[config.mk]
export PLATFORM = asap7
export DESIGN_NAME = counter_sequencer
export DESIGN_NICKNAME = d
export VERILOG_FILES = /design/src/rtl/counter_sequencer.sv
export SDC_FILE = /design/constraint.sdc
export NUM_CORES = 1
export LEC_CHECK = 0
export ABC_AREA = 0
export BUFFER_PORTS_ARGS = -buffer_cell BUFx4_ASAP7_75t_R
export CORE_UTILIZATION = 45
export CORNER = TC
export CTS_BUF_LIST = BUFx8_ASAP7_75t_R
export CTS_CLUSTER_SIZE = 14
export DETAILED_ROUTE_END_ITERATION = 12
export PLACE_DENSITY = 0.76
export SLEW_MARGIN = 20
export SYNTH_ARGS = -nofsm -noshare
export SYNTH_HDL_FRONTEND = slang
export SYNTH_SLANG_ARGS = --single-unit
[constraint.sdc]
# times in ps, capacitances in fF
create_clock -name clock -period 340 [get_ports clock]
set_clock_uncertainty 15 [all_clocks]
set_input_delay 68 -clock clock [delete_from_list [all_inputs] [get_ports clock]]
set_output_delay 68 -clock clock [all_outputs]
set_load 2 [all_outputs]
[src/rtl/counter_sequencer.sv]
// counter_sequencer: drives the load/enable/clear inputs of a binary counter
// so that each pass loads a start value and counts up to a target, repeating
// for a programmed number of passes. Supports hold, abort and a stall watchdog.
module counter_sequencer #(
  parameter int CW   = 6,
  parameter int LW   = 8,
  parameter int WDOG = 15
) (
  input  logic          clock,
  input  logic          reset,
  input  logic          start,
  input  logic          abort,
  input  logic          hold,
  input  logic [CW-1:0] cfg_load_val,
  input  logic [CW-1:0] cfg_target,
  input  logic [LW-1:0] cfg_loops,
  input  logic [CW-1:0] count,
  output logic          cnt_clr,
  output logic          cnt_load,
  output logic [CW-1:0] cnt_load_val,
  output logic          cnt_en,
  output logic          busy,
  output logic          done,
  output logic          error,
  output logic [LW-1:0] loops_done
);

  localparam int WW = $clog2(WDOG + 1);

  typedef enum logic [2:0] {
    S_IDLE,
    S_LOAD,
    S_RUN,
    S_DONE,
    S_CLEAR,
    S_ERROR
  } state_t;

  state_t        state_reg, state_next;
  logic [CW-1:0] load_reg, target_reg, count_prev_reg;
  logic [LW-1:0] loops_reg, loops_done_reg, loops_done_next, loops_inc;
  logic [WW-1:0] wdog_reg, wdog_next, wdog_inc;
  logic          error_reg, error_next;
  logic          capture, at_target, run_en, stalled;

  // Pass-progress and stall detection feeding both the FSM and the counter
  assign at_target = (count == target_reg);
  assign run_en    = (state_reg == S_RUN) && !hold && !at_target;
  assign stalled   = run_en && (count == count_prev_reg);
  assign loops_inc = loops_done_reg + 1'b1;
  assign wdog_inc  = wdog_reg + 1'b1;

  // Counter-facing strobes are pure state decodes, so an async reset drops them at once
  assign cnt_en       = run_en;
  assign cnt_load     = (state_reg == S_LOAD);
  assign cnt_load_val = (state_reg == S_LOAD) ? load_reg : '0;
  assign cnt_clr      = (state_reg == S_CLEAR);
  assign busy         = (state_reg == S_LOAD) || (state_reg == S_RUN) || (state_reg == S_CLEAR);
  assign done         = (state_reg == S_DONE);
  assign error        = error_reg;
  assign loops_done   = loops_done_reg;

  // Next-state, loop bookkeeping and watchdog; abort overrides any transition
  always_comb begin
    state_next      = state_reg;
    loops_done_next = loops_done_reg;
    wdog_next       = wdog_reg;
    error_next      = error_reg;
    capture         = 1'b0;
    case (state_reg)
      S_IDLE: begin
        if (start) begin
          capture         = 1'b1;
          loops_done_next = '0;
          state_next      = S_LOAD;
        end
      end
      S_LOAD: begin
        wdog_next  = '0;
        state_next = S_RUN;
      end
      S_RUN: begin
        if (at_target) begin
          loops_done_next = loops_inc;
          state_next      = (loops_inc == loops_reg) ? S_DONE : S_LOAD;
        end else if (!hold) begin
          if (stalled) begin
            wdog_next = wdog_inc;
            if (wdog_inc >= WW'(WDOG)) state_next = S_ERROR;
          end else begin
            wdog_next = '0;
          end
        end
      end
      S_DONE:  state_next = S_IDLE;
      S_CLEAR: begin
        error_next      = 1'b0;
        loops_done_next = '0;
        state_next      = S_IDLE;
      end
      S_ERROR: state_next = S_ERROR;
      default: state_next = S_IDLE;
    endcase
    if (abort && (state_reg != S_IDLE)) state_next = S_CLEAR;
    if (state_next == S_ERROR) error_next = 1'b1;
  end

  // State, shadow configuration and history registers
  always_ff @(posedge clock or negedge reset) begin
    if (!reset) begin
      state_reg      <= S_IDLE;
      load_reg       <= '0;
      target_reg     <= '0;
      loops_reg      <= '0;
      loops_done_reg <= '0;
      wdog_reg       <= '0;
      error_reg      <= 1'b0;
      count_prev_reg <= '0;
    end else begin
      state_reg      <= state_next;
      loops_done_reg <= loops_done_next;
      wdog_reg       <= wdog_next;
      error_reg      <= error_next;
      count_prev_reg <= count;
      if (capture) begin
        load_reg   <= cfg_load_val;
        target_reg <= cfg_target;
        // a loop count of zero still runs one pass
        loops_reg  <= (cfg_loops == '0) ? LW'(1) : cfg_loops;
      end
    end
  end

endmodule

# After elaboration in Yosys (flattened, before gate mapping)

Cells that the tools add are included.
Widths: inputs -> output; s select.

Latch bits: 0
Memories kept: 0
Flip-flop bits (word level): 42
Bits in read-only memories: 0
Memory bits (writable): 0
Input bits: 31
Logic and storage cells: 61
Output and inout bits: 20

Div/mod/pow operators: 0
Muxes and demuxes: 21
Multipliers: 0
Bitwise logic cells: 0
Reduce and logical (&&, ||, !) cells: 16
Eq/ne operators: 13
Order comparisons: 1
Add/sub/neg operators: 2
Shift operators: 0

Operators with widths:

| cell                | number |
|---|---|
| $mux 8              | 3 |
| $pmux 8 s3          | 1 |
| $mux 3              | 6 |
| $eq 6x6->1          | 2 |
| $mux 4              | 3 |
| $pmux 3 s4          | 1 |
| $eq 3x3->1 const B  | 3 |
| $add 8x1->8 const B | 1 |
| $eq 8x8->1          | 1 |
| $logic_not 8->1     | 1 |
| $ne 2x2->1 const B  | 4 |
| $pmux 4 s2          | 1 |
| $eq 3x2->1 const B  | 2 |
| $mux 6              | 1 |
| $reduce_and 3->1    | 2 |
| $reduce_bool 3->1   | 2 |
| $add 4x1->4 const B | 1 |
| $ge 4x4->1 const B  | 1 |
| $logic_and 1x1->1   | 4 |
| $mux 1              | 4 |
| $reduce_bool 2->1   | 2 |
| $eq 3x1->1 const B  | 1 |
| $logic_not 3->1     | 1 |
| $logic_not 1->1     | 2 |
| other kinds (2)     | 3 |

# Depth between registers and ports, before layout

Depth after elaboration: 11
Depth in mapped cells: 8
Depth with buffers taken out: 6

# Least setup slack after synthesis

Ideal clock, no wire load.

Path kind: register to register
From: register state_reg[2]
To: register state_reg[2]
Buffers on the path: 2
Cell stages (with the launch flop): 9
Setup slack: 42.5 ps
Setup time: 26.1 ps
Period minus slack after synthesis: 297.5 ps
Data required time: 298.9 ps
Data arrival time: 256.4 ps
Cell sequence: DFFASRHQNx1 -> BUFx6f -> INVx1 -> OR4x1 -> AO21x1 -> BUFx3 -> OR3x1 -> AO21x1 -> AOI22x1

Cells in the longest elaborated chain, start to end: 9
Elaborated cells between the ends (all ways): 16
Classes of those cells: eq/ne: 3; mux: 7; reduce/logical: 6

Ends and longest elaborated chain:

| item                           | RTL line | source |
|---|---|---|
| start, declared                | 39       | `state_t state_reg, state_next;` |
| start signal, assigned         | 120      | `state_reg <= state_next;` |
| $eq 3x2->1                     | 48, 70   |  |
| $logic_and 1x1->1 (2 in a row) | 48       | `assign run_en = (state_reg == S_RUN) && !hold && !at_target;` |
| $logic_and 1x1->1              | 49       | `assign stalled = run_en && (count == count_prev_reg);` |
| $mux 3                         | 87       | `if (stalled) begin` |
| $mux 3                         | 86       | `end else if (!hold) begin` |
| $mux 3                         | 83       | `if (at_target) begin` |
| $pmux 3 s4                     | 70       | `case (state_reg)` |
| $mux 3 *                       | 104      | `if (abort && (state_reg != S_IDLE)) state_next = S_CLEAR;` |
| named net state_next[2]        | 39       |  |

Mark *: on every way through the listed nets, which the timed path passes. The rest lies on a longest branch.
A chain may end at the register's enable or synchronous reset.

# Worst setup path after layout

From: register state_reg[2]
To: output cnt_en

Cells in the longest elaborated chain, start to end: 3

Ends and longest elaborated chain:

| item                           | RTL line | source |
|---|---|---|
| $eq 3x2->1                     | 48       |  |
| $logic_and 1x1->1 (2 in a row) | 48       |  |
| end, declared                  | 21       | `output logic cnt_en,` |

No other way between the ends.

==> impl_metrics.ini <==
[status]
status = complete, no violations

[hold_path]
hold_path_end = count_prev_reg[1]
hp-start = count[1]
hold_depth = 1
min_path_type = in2reg

[placed_design]
gp_congestion = 0.540
port-buffer-count = 50
place_hpwl_um = 498
dp_worst_setup_slack_ps = 1.84
dpl.cell_count = 403

[clock_tree]
clk_path_buf_depth = 2
cts_max_level = 2
cts_made_buffers = 5
ctsRootBufferMaster = BUFx8
insertion_delay_ps = 49
cts_tree = done
cts_hold_buf = 0
clkSinkCount = 42
clk_pin_slew_ps = 18

[critical_path]
endpoint_kind = output port
timing.rr.start = target_reg[1]
cp-start-kind = register
crit_type = reg2out
slowest_stage = DFFASRHQNx1
cp_cell_sequence = BUFx3 > INVx2 > OR4x1 > AO21x1 > INVx1 > BUFx4
cp_max_fo = 3
arrival_ps = 249
cp.required_ps = 257
path_buf_inv = 4
rrSetupSlack_ps = 13
path_delay_family = flip-flops
worst_r2r_path_depth = 7
max_stage_delay_ps = 68
regToRegEndpoint = loops_done[3]

[sta]
fin_ws_ps = 7.73
finalHoldViolations = 0
max_freq_mhz = 3010
setup_viol = 0
min_period_ps = 332
relSlewSlack_pct = 64.5
fin_crit_sh_pct = 97.7
drv_slew = 0
hold_ws_ps = 14.5
tightest_slew_ps = 114

[power_and_ir_drop]
power_frac_seq_pct = 33.1
power_leakage_nw = 35.8
swShare_pct = 36.5
p_int_w = 0.000426
fin_total_pwr_w = 0.000672
switchingPower_w = 0.000245
power.density_nw_per_um2 = 14500
ir_drop_v = 0.00418
p_clk_share_pct = 15.6
p_comb_share_pct = 51.3

[final_layout]
finalNonFillerCells = 422
fill_cells = 408
layout-drive-gt1-share_pct = 34.6
n_antenna_cell = 0
fin_util_pct = 60.7
ff_latch_area_um2 = 15.9
multiInputGateArea_um2 = 17.3
area_growth_pct = 29.4
final_nets = 388
layout_common_cells = 50 x BUFx4, 42 x DFFASRHQNx1, 42 x TIEHIx1, 37 x AO21x1, 27 x INVx1
final_common_cell = BUFx4

[drt]
firstDrtPassIters = 3
ant_nets = 0
m2_length_um = 251
drtIter0Drc = 84
vias_per_cell = 5.93
dr_wl_m3_um = 310
vias = 2504
wire_per_inst_um = 1.53
wl_um = 645
route.m4.wl_um = 63
route.detailed.drc = 0

[logic_synthesis]
synth_top_area_share_pct = 44.4
netlist_area_um2 = 35.9
ys_ff_latch = 42
ys_warn_count = 1
syn-mean-instance-area_um2 = 0.143
synthTopCellsByArea = DFFASRHQNx1 44%, AO21x1 9.0%, NOR2x1 6.1%, XNOR2x2 4.5%, INVx1 3.3%
yosysSeqAreaShare_pct = 44.4
syn_inst = 251
synth_top_area_cell = DFFASRHQNx1
synth_cell_types = 34

[grt]
grt_usage_pct = 7.05
grt_pass1_vias = 2489
grt_max_degree = 43
gr-total-overflow = 0
grt_pass1_wl_mm = 1.12

[die]
die_area_um2 = 119
rows = 32
initial_core_util_pct = 46.9
core_area_um2 = 76.5
io_pins = 51
die_h_um = 10.9
die_x_um = 10.9

[job]
cap_violations = 0
==> synth_stat cells (all sizes together) <==
master,n
DFFASRHQN,42
AO21,39
INV,28
NOR2,26
BUF,14
AND3,12
XNOR2,12
OR3,10
NAND2,8
AND4,7
OA21,7
OR4,7
AND2,6
OR2,6
OAI21,5
XOR2,5
OA211,4
AO22,3
AND5,2
AOI21,2
AOI211,1
AOI22,1
MAJ,1
OAI22,1
OR5,1
TIEHI,1
==> worst max-delay path by stage <==
stage | startpoint | endpoint | slack, ps | cells after the start
2_1_floorplan | state_reg[2] | state_reg[2] | 42 | 8
3_3_place_gp | count[1] | loops_done[3] | 6 | 7
3_5_place_dp | count[1] | loops_done[3] | 2 | 7
4_1_cts | state_reg[2] | cnt_load_val[1] | 2 | 5
5_1_grt | state_reg[2] | cnt_load_val[1] | -0.06 | 5
6_report | state_reg[2] | cnt_en | 8 | 6
==> area by class of cell <==
cell class | instances | area share [%]
clock inverters | 3 | 0.440
multi-input cells | 166 | 37.3
repair buffers | 72 | 15.4
clock buffers | 5 | 1.88
inverters | 28 | 2.70
well taps | 64 | 4.02
tie cells | 42 | 3.96
flip-flops and latches | 42 | 34.3
==> through the flow <==
stage | area (µm²) | setup TNS [ps]
after floorplan | 37.7 | 0
after global placement | 44.4 | 0
after detailed placement | 44.4 | 0
after CTS | 46.1 | 0
after global routing | 46.4 | -0.0753
final | 46.4 | 0
==> power groups by stage <==
| stage | Clock (W) | Combinational (W) | Sequential (W) |
|---|---|---|---|
| after floorplan | 0 | 0.000265 | 0.000221 |
| final | 0.000105 | 0.000345 | 0.000223 |
| after detailed placement | 0 | 0.000319 | 0.000230 |
| after CTS | 0.000106 | 0.000337 | 0.000224 |
| after global routing | 0.000110 | 0.000363 | 0.000226 |
| after global placement | 0 | 0.000316 | 0.000229 |
==> cells by family (layout without fill, tap and decap cells) <==
logic type	after synthesis	count (layout)	share of synthesized area, %
other	1	42	0.122
adder cells (fa/ha/maj)	1	1	0.366
XOR/XNOR	17	17	7.72
AO/OA/AOI/OAI	63	63	17.6
buffers and inverters	42	108	7.19
AND/OR/NAND/NOR	85	85	22.7
flip-flops	42	42	44.4
==> worst reg2reg max path, stage delays in order (launching register included) <==
cell	delay, ps
DFFASRHQNx1	64
XOR2x2	40
AND5x2	34
BUFx3	20
AND5x2	56
BUFx6f	30
AND4x1	32
AO21x1	17
==> repair_timing <==
item	4_1_cts	5_1_grt
pin swaps	2	6
endpoints found under the setup margin	7	8
setup buffers	7	4
endpoints found under the hold margin	0	0
resized for setup	0	1
==> per-layer routing <==
layer | vias up | share of wire, % | global-route usage [%]
M7 | - | 0 | 0
M6 | 0 | 0 | 0
M4 | 24 | 9.8 | 2.79
M2 | 1349 | 39 | 16.1
M5 | 0 | 2.9 | 2.07
M3 | 124 | 48 | 13.6
M1 | 1007 | - | -
(Power assumes the default switching activity.)
